===== src/rtl/coin_scheduler.sv =====
// Coin scheduler: gathers per-coin overlap hits each frame, commits them serially
// once per frame tick, keeps a saturating score and drives the shared spin phase.
module coin_scheduler #(
  parameter int NUM_COINS    = 8,
  parameter int SCORE_W      = 10,
  parameter int PHASE_FRAMES = 4
) (
  input  logic                 Clk,
  input  logic                 Reset,
  input  logic                 frame_clk,
  input  logic                 level_restart,
  input  logic [NUM_COINS-1:0] mario_hit,
  output logic [NUM_COINS-1:0] coin_alive,
  output logic [1:0]           coin_phase,
  output logic [SCORE_W-1:0]   score,
  output logic                 coin_event,
  output logic                 all_collected
);

  localparam int IDX_W = (NUM_COINS > 1) ? $clog2(NUM_COINS) : 1;
  localparam int FC_W  = (PHASE_FRAMES > 1) ? $clog2(PHASE_FRAMES) : 1;
  localparam logic [IDX_W-1:0] LAST_IDX = IDX_W'(NUM_COINS - 1);
  localparam logic [FC_W-1:0]  LAST_FC  = FC_W'(PHASE_FRAMES - 1);

  typedef enum logic {IDLE, SCAN} state_t;

  state_t                 state_q, state_d;
  logic                   sync_now_q, sync_prev_q;
  logic                   tick_q, tick_d;
  logic                   sticky_q, sticky_d;
  logic [NUM_COINS-1:0]   alive_q, alive_d;
  logic [NUM_COINS-1:0]   pending_q, pending_d;
  logic [NUM_COINS-1:0]   commit_q, commit_d;
  logic [IDX_W-1:0]       idx_q, idx_d;
  logic [FC_W-1:0]        frame_cnt_q, frame_cnt_d;
  logic [1:0]             phase_q, phase_d;
  logic [SCORE_W-1:0]     score_q, score_d;
  logic                   event_q, event_d;

  logic [NUM_COINS-1:0]   new_hits;
  logic [NUM_COINS-1:0]   sel;

  assign new_hits = mario_hit & alive_q;
  assign sel      = NUM_COINS'(1) << idx_q;
  assign tick_d   = sync_now_q & ~sync_prev_q;

  // State register
  always_ff @(posedge Clk) begin
    if (Reset) state_q <= IDLE;
    else       state_q <= state_d;
  end

  // Next-state logic
  always_comb begin
    state_d = state_q;
    if (level_restart) begin
      state_d = IDLE;
    end else begin
      case (state_q)
        IDLE:    if (tick_q || sticky_q) state_d = SCAN;
        SCAN:    if (idx_q == LAST_IDX)  state_d = IDLE;
        default: state_d = IDLE;
      endcase
    end
  end

  // Datapath next-state logic
  always_comb begin
    // NOTE: every target gets a default first, so no path can leave one unassigned and infer a latch.
    alive_d     = alive_q;
    pending_d   = pending_q | new_hits;
    commit_d    = commit_q;
    idx_d       = idx_q;
    sticky_d    = sticky_q;
    frame_cnt_d = frame_cnt_q;
    phase_d     = phase_q;
    score_d     = score_q;
    event_d     = 1'b0;

    if (tick_q) begin
      if (frame_cnt_q == LAST_FC) begin
        frame_cnt_d = '0;
        phase_d     = (phase_q == 2'd2) ? 2'd0 : phase_q + 2'd1;
      end else begin
        frame_cnt_d = frame_cnt_q + FC_W'(1);
      end
    end

    case (state_q)
      IDLE: begin
        if (tick_q || sticky_q) begin
          commit_d  = pending_q | new_hits;
          pending_d = '0;
          idx_d     = '0;
          sticky_d  = 1'b0;
        end
      end
      SCAN: begin
        if (tick_q) sticky_d = 1'b1;
        // Alive re-check: a coin already collected is never counted twice.
        if (|(commit_q & alive_q & sel)) begin
          alive_d = alive_q & ~sel;
          event_d = 1'b1;
          if (score_q != {SCORE_W{1'b1}}) score_d = score_q + SCORE_W'(1);
        end
        idx_d = idx_q + IDX_W'(1);
      end
      default: ;
    endcase

    if (level_restart) begin
      alive_d     = '1;
      pending_d   = '0;
      commit_d    = '0;
      idx_d       = '0;
      frame_cnt_d = '0;
      sticky_d    = 1'b0;
      phase_d     = 2'd0;
      event_d     = 1'b0;
    end
  end

  always_ff @(posedge Clk) begin
    if (Reset) begin
      sync_now_q  <= 1'b0;
      sync_prev_q <= 1'b0;
      tick_q      <= 1'b0;
      sticky_q    <= 1'b0;
      alive_q     <= '1;
      pending_q   <= '0;
      commit_q    <= '0;
      idx_q       <= '0;
      frame_cnt_q <= '0;
      phase_q     <= 2'd0;
      score_q     <= '0;
      event_q     <= 1'b0;
    end else begin
      sync_now_q  <= frame_clk;
      sync_prev_q <= sync_now_q;
      tick_q      <= tick_d;
      sticky_q    <= sticky_d;
      alive_q     <= alive_d;
      pending_q   <= pending_d;
      commit_q    <= commit_d;
      idx_q       <= idx_d;
      frame_cnt_q <= frame_cnt_d;
      phase_q     <= phase_d;
      score_q     <= score_d;
      event_q     <= event_d;
    end
  end

  // Output logic
  always_comb begin
    coin_alive    = alive_q;
    coin_phase    = phase_q;
    score         = score_q;
    coin_event    = event_q;
    all_collected = ~|alive_q;
  end

endmodule


===== config.mk =====
export PLATFORM = ihp-sg13g2
export DESIGN_NAME = coin_scheduler
export DESIGN_NICKNAME = d
export VERILOG_FILES = /design/src/rtl/coin_scheduler.sv
export SDC_FILE = /design/constraint.sdc
export NUM_CORES = 1
export LEC_CHECK = 0
export BUFFER_PORTS_ARGS = -buffer_cell sg13g2_buf_2
export CAP_MARGIN = 20
export CORE_MARGIN = 22
export CORE_UTILIZATION = 35
export DETAILED_ROUTE_END_ITERATION = 8
export MAX_ROUTING_LAYER = Metal4
export PLACE_DENSITY = 0.53
export REMOVE_ABC_BUFFERS = 1
export SYNTH_ARGS = -nofsm -noshare
export SYNTH_HDL_FRONTEND = slang
export SYNTH_SLANG_ARGS = --single-unit

===== constraint.sdc =====
create_clock -name Clk -period 1.4 [get_ports Clk]
set_input_delay 0 -clock Clk [delete_from_list [all_inputs] [get_ports Clk]]
set_output_delay 0 -clock Clk [all_outputs]
set_load 0.1 [all_outputs]

==> flow_summary_export.csv, run 1 <==
group,metric,value,unit
synthesis,syn_inst,225,
cells_and_area,instances_no_fill,336,
hold_path,holdCritStartpoint,"sync_prev_q",
clock_network,clockBufferDepth,2,
clock_network,cts_tree,"built",
floorplanning,core,0.0114,mm²
timing,worst_pin_slew,0.273,ns
floorplanning,fp.dieArea,0.0230,mm²
routing,via_count,1750,
clock_network,post_cts_resize_count,0,
place,placed_cells,314,
routing,vias_per_cell,5.21,
global_routing,grt_usage,6.25,%
routing,final_antenna_net_count,0,
timing,finalCritPeriodShare,91.1,%
timing,relSlewSlack,89.1,%
power,p_leak,411,nW
global_routing,grt_max_degree,9,
cells_and_area,fin_area,0.00500,mm²
run,cap_violations,0,
floorplanning,start_util,35.7,%
routing,wl,7.14,mm
place,post-dp-hpwl,5.51,mm
clock_network,clock_latency,0.23,ns
routing,wl_per_cell,21.3,µm
clock_network,cts_root_buf,"buf_4",
hold_path,worstHoldPathType,"reg -> reg",
power,totalPowerFinal,2.43,mW
timing,setup_viol,0,
cells_and_area,area_delta_synth_final,23.2,%
clock_network,postCtsSetupBuffers,0,
place,place_congestion,0.619,
synthesis,synth_ff_type,"dfrbpq_1",
setup_path,endpoint_kind,"register",
synthesis,syn_area_per_cell,18.0,µm²
synthesis,ys_warn_count,1,
timing,fanout_violations,0,
floorplanning,row_count,28,
routing,first_pass_iters,4,
setup_path,timing.rr.start,"idx_q[2]",
setup_path,startpoint_type,"register",
setup_path,timing.rr.end,"score[5]",
setup_path,crit_fanout,8,
floorplanning,die_w,152,µm
floorplanning,tapCellCount,0,
setup_path,required,1.51,ns
timing,finalHoldViolations,0,
synthesis,syn-cell-area,0.00406,mm²
timing,fmax,784,MHz
global_routing,antenna_found_initial,0,
timing,drv_slew,0,
setup_path,r2r_slack,0.12,ns
hold_path,whs_path_depth,1,
synthesis,yosys_register_bits,47,
global_routing,grt_overflow,0,
setup_path,rr_worst_depth,6,
clock_network,tritoncts.num_buffers,9,
cells_and_area,antenna_cells,0,
hold_path,worstHoldEndpoint,"tick_q",
setup_path,worstSetupPathType,"reg -> reg",
status,status,"finished clean",
timing,fin_ws,0.125,ns
place,portBuffers,33,
cells_and_area,final_nets,349,
clock_network,path_clk_slew,0.05,ns
power,peakVddDrop,3.17,mV
power,power.density,486,mW/mm²
timing,fin_skew,0.00261,ns
setup_path,cp.arrival,1.38,ns
floorplanning,io_pins,34,
cells_and_area,layout_common_cells,"dfrbpq_1, tiehi, buf_2, nor2_1, o21ai_1",
floorplanning,fp.dieH,152,µm
global_routing,grt_pass1_vias,1909,
cells_and_area,fill_cells,724,
synthesis,yosysSeqAreaShare,56.8,%
cells_and_area,drive_gt1_share,14.9,%
global_routing,grt_pass1_wl,11.7,mm
place,placed_cell_area,0.00467,mm²
timing,rsz0062_at_grt,"false",
routing,drt_first_iter_violations,55,
routing,drcViolationCount,0,
synthesis,synth.distinct_cells,34,
clock_network,h-tree-depth,3,
clock_network,cts_hold_buf,12,
place,post-place-ws,0.133,ns
timing,period_needed,1.28,ns
clock_network,cts.sink_count,47,
-- logic make-up after synthesis --
family	after synthesis	share of synthesized area [%]
AND/OR/NAND/NOR	102	22.0
AO/OA/AOI/OAI	49	11.7
flip-flops	47	56.8
buffers and inverters	20	6.04
XOR/XNOR	3	1.07
multiplexers	3	2.33
other	1	0.179
-- cells in the mapped netlist (2+ instances only) --
master | count | area, µm²
nor2b_1 | 5 | 45.4
and2_1 | 12 | 109
xnor2_1 | 2 | 29.0
buf_1 | 6 | 43.5
a21o_1 | 6 | 76.2
a21oi_1 | 19 | 172
nand3_1 | 8 | 72.6
nor3_1 | 5 | 45.4
nor2_1 | 32 | 232
nand4_1 | 6 | 65.3
o21ai_1 | 22 | 200
dfrbpq_1 | 47 | 2300
nand2b_1 | 2 | 18.1
buf_16 | 2 | 90.7
nor4_1 | 2 | 21.8
inv_1 | 7 | 38.1
nand2_1 | 18 | 131
or3_1 | 7 | 88.9
mux4_1 | 2 | 76.2
-- worst max-delay path, stage by stage, from the launching register on --
cell      delay (ns)
dfrbpq_1        0.29
inv_8           0.05
mux4_1          0.23
a22oi_1         0.19
buf_2           0.16
or3_1           0.15
a21oi_1         0.07
-- cell type report --
type | instances | area (µm²) | area share, %
Timing Repair Buffer | 66 | 653 | 13.1
Multi-Input combinational cell | 157 | 1500 | 30.1
Clock buffer | 9 | 131 | 2.61
Clock inverter | 1 | 5.44 | 0.109
Sequential cell | 47 | 2300 | 46.1
Inverter | 9 | 63.5 | 1.27
Tie cell | 47 | 341 | 6.82
-- how the worst max path moves through the flow --
stage                   from  endpoint  cells past startpoint
5_1_grt             idx_q[2]  score[5]                      6
3_3_place_gp        idx_q[2]  score[5]                      6
6_report            idx_q[2]  score[5]                      6
4_1_cts             idx_q[2]  score[5]                      5
3_5_place_dp        idx_q[2]  score[9]                      5
2_1_floorplan  coin_alive[3]  score[4]                      5
-- flip-flops by register name, summed over array words and instances (netlist names), 2 cells and up --
| name | count |
|---|---|
| idx_q | 3 |
| pending_q | 8 |
| frame_cnt_q | 2 |
| coin_phase | 2 |
| coin_alive | 8 |
| score | 10 |
| commit_q | 8 |
-- metal layers --
metal | GRT usage (%) | routed length (µm) | up-vias
Metal1 | - | - | 980
Metal2 | 11.5 | 3990 | 762
Metal3 | 7.04 | 3140 | 8
Metal4 | 0 | 8 | 0
Metal5 | - | 0 | -
-- stage by stage --
| step | TNS, ns | hold slack, ns | utilization (%) |
|---|---|---|---|
| after floorplan | -1.53 | 0.0527 | - |
| after global placement | 0 | 0.154 | 41.0 |
| after detailed placement | 0 | 0.156 | 41.0 |
| after CTS | 0 | 0.238 | 43.9 |
| after global routing | 0 | 0.257 | 43.9 |
| final | 0 | 0.233 | 43.9 |
-- where the power goes --
group / internal [mW] / switching [mW] / total (mW)
logic: 0.0438 / 0.0541 / 0.0980
clock network: 0.238 / 0.287 / 0.526
registers: 1.80 / 0.00569 / 1.81
Note: power is estimated with default switching activity, not from simulation.
==> run 2, diff against run 1 <==
Settings changed: ABC_AREA set to 1.
==> flow_summary_export.csv, run 2 <==
group,metric,value,unit
status,status,"finished clean",
setup_path,cp.arrival,1.37,ns
floorplanning,row_count,28,
global_routing,grt_use_metal2,10.7,%
floorplanning,die_w,151,µm
hold_path,worstHoldPathType,"in -> reg",
cells_and_area,layout_common_cells,"nand2_1, dfrbpq_1, tiehi, buf_2, nor2_1",
routing,vias_per_cell,4.87,
routing,drcViolationCount,0,
timing,finalHoldViolations,0,
synthesis,yosysSeqAreaShare,57.3,%
global_routing,grt_overflow,0,
clock_network,cts_tree,"built",
floorplanning,start_util,35.6,%
routing,wl,6.86,mm
timing,fin_ws,0.146,ns
routing,final_antenna_net_count,0,
setup_path,rr_worst_depth,10,
run,cap_violations,0,
setup_path,worstSetupPathType,"reg -> reg",
routing,drt_first_iter_violations,66,
global_routing,antenna_found_initial,0,
floorplanning,fp.dieArea,0.0228,mm²
place,post-place-ws,0.138,ns
cells_and_area,mostFrequentLayoutCell,"nand2_1",
clock_network,clock_latency,0.23,ns
routing,wl_metal4,25,µm
synthesis,syn_area_per_cell,15.9,µm²
setup_path,startpoint,"idx_q[0]",
synthesis,synth_top_area_share,57.3,%
global_routing,grt_pass1_wl,10.9,mm
hold_path,whs_path_depth,3,
timing,rsz0062_at_grt,"false",
setup_path,endpoint_kind,"register",
setup_path,crit_fanout,8,
synthesis,synth_top_area_cell,"dfrbpq_1",
place,post-dp-hpwl,5.33,mm
routing,first_pass_iters,4,
routing,drt-metal2-wl,3.62,mm
timing,setup_viol,0,
timing,drv_slew,0,
setup_path,timing.rr.start,"idx_q[0]",
clock_network,cts_root_buf,"buf_4",
synthesis,yosysMostFrequentCell,"nand2_1",
clock_network,h-tree-depth,3,
power,p_leak,406,nW
setup_path,r2r_slack,0.15,ns
floorplanning,tapCellCount,0,
synthesis,synth.distinct_cells,26,
routing,wl_per_cell,19.2,µm
cells_and_area,drive_gt1_share,15.1,%
cells_and_area,final_nets,370,
routing,wl_metal3,3.21,mm
timing,worst_pin_slew,0.293,ns
global_routing,grt_max_degree,9,
setup_path,startpoint_type,"register",
routing,via_count,1740,
setup_path,crit_path_end,"score[1]",
setup_path,required,1.51,ns
synthesis,synth_ff_type,"dfrbpq_1",
floorplanning,core,0.0113,mm²
power,power.density,488,mW/mm²
timing,finalCritPeriodShare,89.6,%
timing,fmax,797,MHz
synthesis,ys_warn_count,1,
floorplanning,fp.dieH,151,µm
power,peakVddDrop,4.07,mV
global_routing,busiest_layer,"Metal2",
timing,fanout_violations,0,
clock_network,path_clk_slew,0.05,ns
global_routing,grtUsagemetal4,0,%
clock_network,tritoncts.num_buffers,9,
global_routing,grt_pass1_vias,1928,
synthesis,synthTopCellsByArea,"dfrbpq_1, nand2_1, nor2_1",
synthesis,syn_inst,253,
cells_and_area,largest_reg_flops,10,
place,portBuffers,33,
synthesis,synth_common_cells,"nand2_1, dfrbpq_1, nor2_1, a21oi_1, inv_1",
synthesis,syn-cell-area,0.00402,mm²
place,place_congestion,0.604,
timing,worst_hold_slack,0.0212,ns
global_routing,use_metal3,7.55,%
clock_network,clockBufferDepth,2,
global_routing,grt_usage,6.22,%
cells_and_area,antenna_cells,0,
timing,relSlewSlack,88.3,%
timing,period_needed,1.25,ns
setup_path,timing.rr.end,"score[1]",
synthesis,yosys_register_bits,47,
timing,fin_skew,0.00580,ns
floorplanning,io_pins,34,
clock_network,cts.sink_count,47,
cells_and_area,area_delta_synth_final,23.4,%
-- run 2: stage by stage --
step	power (mW)	instance area, µm²	std cells	util, %	setup TNS (ns)
5_1_grt	2.50	4950	357	43.9	0
4_1_cts	2.45	4950	357	43.9	0
2_1_floorplan	1.87	4310	294	-	-0.650
3_3_place_gp	1.90	4700	340	41.7	0
3_5_place_dp	1.90	4700	340	41.7	0
6_report	2.42	4950	357	43.9	0
-- run 2: layout make-up --
class | instances | area (µm²)
multi-input cells | 176 | 1530
inverters | 24 | 131
clock inverters | 1 | 5.44
fillers | 730 | 6330
tie cells | 47 | 341
clock buffers | 9 | 131
repair buffers | 53 | 512
flip-flops and latches | 47 | 2300
-- run 2: power breakdown --
part | total [mW] | switching [mW] | internal, mW
sequential | 1.81 | 0.00520 | 1.80
clock | 0.527 | 0.288 | 0.239
combinational | 0.0836 | 0.0511 | 0.0325
total | 2.42 | 0.345 | 2.07
-- run 2: worst min path at each step --
stage                 start           end  slack [ns]
6_report       mario_hit[3]  pending_q[3]        0.02
5_1_grt        mario_hit[3]  pending_q[3]       0.006
4_1_cts        mario_hit[3]  pending_q[3]       0.002
3_5_place_dp      frame_clk    sync_now_q        0.16
3_3_place_gp      frame_clk    sync_now_q        0.15
2_1_floorplan         Reset      score[4]        0.05
-- run 2: what timing repair did --
| item | CTS | global route |
|---|---|---|
| setup buffers | 0 | 0 |
| resized for setup | 0 | 1 |
| hold endpoints to repair | 8 | 0 |
| hold buffers | 7 | 0 |
| endpoints found under the setup margin | 0 | 2 |
-- run 2: critical path, stage by stage, from the launching register on --
cell and delay [ns]:
dfrbpq_1 0.26, nand2_1 0.13, nor2_1 0.12, nand2b_1 0.07, nand2_1 0.05, nor2_1 0.06
a21oi_2 0.17, nand2_2 0.13, nand2_1 0.05, nand2_1 0.05, nor2_1 0.05
-- run 2: cell families after synthesis --
logic type | synth area share, %
and+or+nand+nor | 25.8
other | 0.181
xor gates and xnor gates | 1.45
AOI/OAI and AO/OA | 10.9
DFF | 57.3
buffers and inverters | 4.34
-- run 2: layer usage --
metal	up-vias	part of all wire, %
Metal1	1018	-
Metal2	717	53
Metal3	5	47
Metal4	0	0.36
Metal5	-	0
==> run 3, diff against run 2 <==
Settings changed: CORE_MARGIN 22 to 20.
==> flow_summary_export.csv, run 3 (same netlist as run 2, synthesis figures left out) <==
group,metric,value,unit
clock_network,cts_root_buf,"buf_4",
cells_and_area,largest_reg_flops,10,
place,placed_cell_area,0.00468,mm²
cells_and_area,fin_area,0.00500,mm²
cells_and_area,area_delta_synth_final,24.4,%
global_routing,grt_pass1_vias,1810,
routing,drcViolationCount,0,
status,status,"finished clean",
cells_and_area,layout_common_cells,"nand2_1, tiehi, dfrbpq_1, nor2_1, buf_2",
timing,rsz0062_at_grt,"false",
clock_network,clockBufferDepth,2,
place,portBuffers,33,
power,p_sw_share,14.5,%
timing,fmax,783,MHz
setup_path,slowest_delay,0.27,ns
cells_and_area,antenna_cells,0,
place,post-dp-hpwl,5.24,mm
global_routing,grt_max_degree,9,
setup_path,slowest_stage,"dfrbpq_1",
setup_path,path_common_cell,"nand2_1",
power,p_leak,382,nW
global_routing,grt_pass1_wl,10.8,mm
clock_network,path_clk_slew,0.05,ns
clock_network,tritoncts.num_buffers,9,
floorplanning,row_count,27,
setup_path,cp_top_family,"simple AND/OR/NAND/NOR gates",
global_routing,grt_usage,6.34,%
floorplanning,core,0.0109,mm²
cells_and_area,mostFrequentLayoutCell,"nand2_1",
floorplanning,fp.dieH,147,µm
setup_path,path_cells,"inv_1 > nor3_1 > nand2_1 > nand2_1 > nor2_1 > nand2_1 > nand2_2 > nor2_2 > nand2_1 > nand2_1 > nor2_1",
floorplanning,fp.dieArea,0.0216,mm²
timing,worst_pin_slew,0.294,ns
place,post-place-ws,0.113,ns
floorplanning,die_w,147,µm
routing,first_pass_iters,4,
timing,fanout_violations,0,
setup_path,startpoint_type,"register",
power,p_int,2.07,mW
clock_network,cts_tree,"built",
routing,drt_first_iter_violations,76,
timing,finalCritPeriodShare,91.3,%
cells_and_area,final_nets,373,
global_routing,antenna_found_initial,0,
routing,vias_per_cell,4.92,
timing,finalHoldViolations,0,
global_routing,grt_overflow,0,
power,peakVddDrop,4.41,mV
cells_and_area,drive_gt1_share,15.8,%
timing,period_needed,1.28,ns
timing,relSlewSlack,88.3,%
setup_path,crit_fanout,8,
floorplanning,start_util,36.9,%
clock_network,clock_latency,0.23,ns
routing,final_antenna_net_count,0,
setup_path,critPathBufInv,1,
setup_path,required,1.52,ns
routing,wl,6.87,mm
setup_path,cp.arrival,1.40,ns
routing,via_count,1771,
floorplanning,io_pins,34,
timing,fin_skew,0.00611,ns
clock_network,cts.sink_count,47,
setup_path,endpoint_kind,"register",
hold_path,worstHoldPathType,"in -> reg",
timing,drv_slew,0,
timing,setup_viol,0,
power,power.density,486,mW/mm²
routing,wl_per_cell,19.1,µm
clock_network,h-tree-depth,3,
place,place_congestion,0.598,
cells_and_area,instances_no_fill,360,
power,clkPwrFrac,22.0,%
run,cap_violations,0,
power,p_comb_share,3.6,%
place,placed_cells,337,
setup_path,worstSetupPathType,"reg -> reg",
power,p_switching,352,µW
floorplanning,tapCellCount,0,
timing,fin_ws,0.122,ns
power,p_seq_share,74.5,%
run 3: cell count changes in the layout (fill, tap and decap cells not counted):
cell / change
buf_1: +2
buf_2: -1
buf_4: +1
dfrbpq_1: -2
dfrbpq_2: +2
dlygate4sd3_1: +1
nand2_1: -1
nand2_2: +1
run 3: cell type report:
cell class,instances,area [µm²]
clock buffer,9,131
clock inverter,1,5.44
fill,676,5880
inverter,24,131
multi-input combinational,176,1530
sequential,47,2310
tie,47,341
timing repair buffer,56,548
run 3: per-layer routing:
layer   global-route usage, %  vias up  routed length [µm]
Metal3                   7.62        9                3180
Metal1                      -     1028                   -
Metal5                      -        -                   0
Metal2                   11.0      734                3610
Metal4                      0        0                  84
run 3: final timing paths:
check	from	to	slack [ns]	depth (start not counted)
setup / recovery	idx_q[0]	score[2]	0.12	11
hold / removal	mario_hit[6]	pending_q[6]	0.002	3
setup reg to reg	idx_q[0]	score[2]	0.12	11
hold reg to reg	sync_prev_q	tick_q	0.24	1
run 3: worst register-to-register path, stage by stage, from the launching register on:
cell,delay (ns)
dfrbpq_1,0.27
inv_1,0.07
nor3_1,0.14
nand2_1,0.09
nand2_1,0.05
nor2_1,0.06
nand2_1,0.05
nand2_2,0.12
nor2_2,0.16
nand2_1,0.07
nand2_1,0.04
nor2_1,0.03
run 3: power groups by stage:
stage	registers (mW)	clock network, mW	logic, mW
floorplan	1.83	0	0.0419
global placement	1.83	0	0.0712
detailed placement	1.83	0	0.0716
CTS	1.81	0.561	0.0852
global route	1.81	0.602	0.0984
finish	1.81	0.533	0.0863
run 3: stage by stage:
stage          util (%)  hold slack (ns)  power, mW  TNS [ns]
2_1_floorplan         -           0.0527       1.87    -0.650
3_3_place_gp       43.0            0.154       1.90         0
3_5_place_dp       43.0            0.156       1.90         0
4_1_cts            45.5         0.000384       2.45         0
5_1_grt            45.9           0.0149       2.51         0
6_report           45.9          0.00234       2.43         0
run 3: repair_timing:
action	in CTS	in global routing
resized for setup	0	3
endpoints found under the hold margin	9	0
setup endpoints to repair	0	12
setup buffers	0	5
hold buffers	8	0
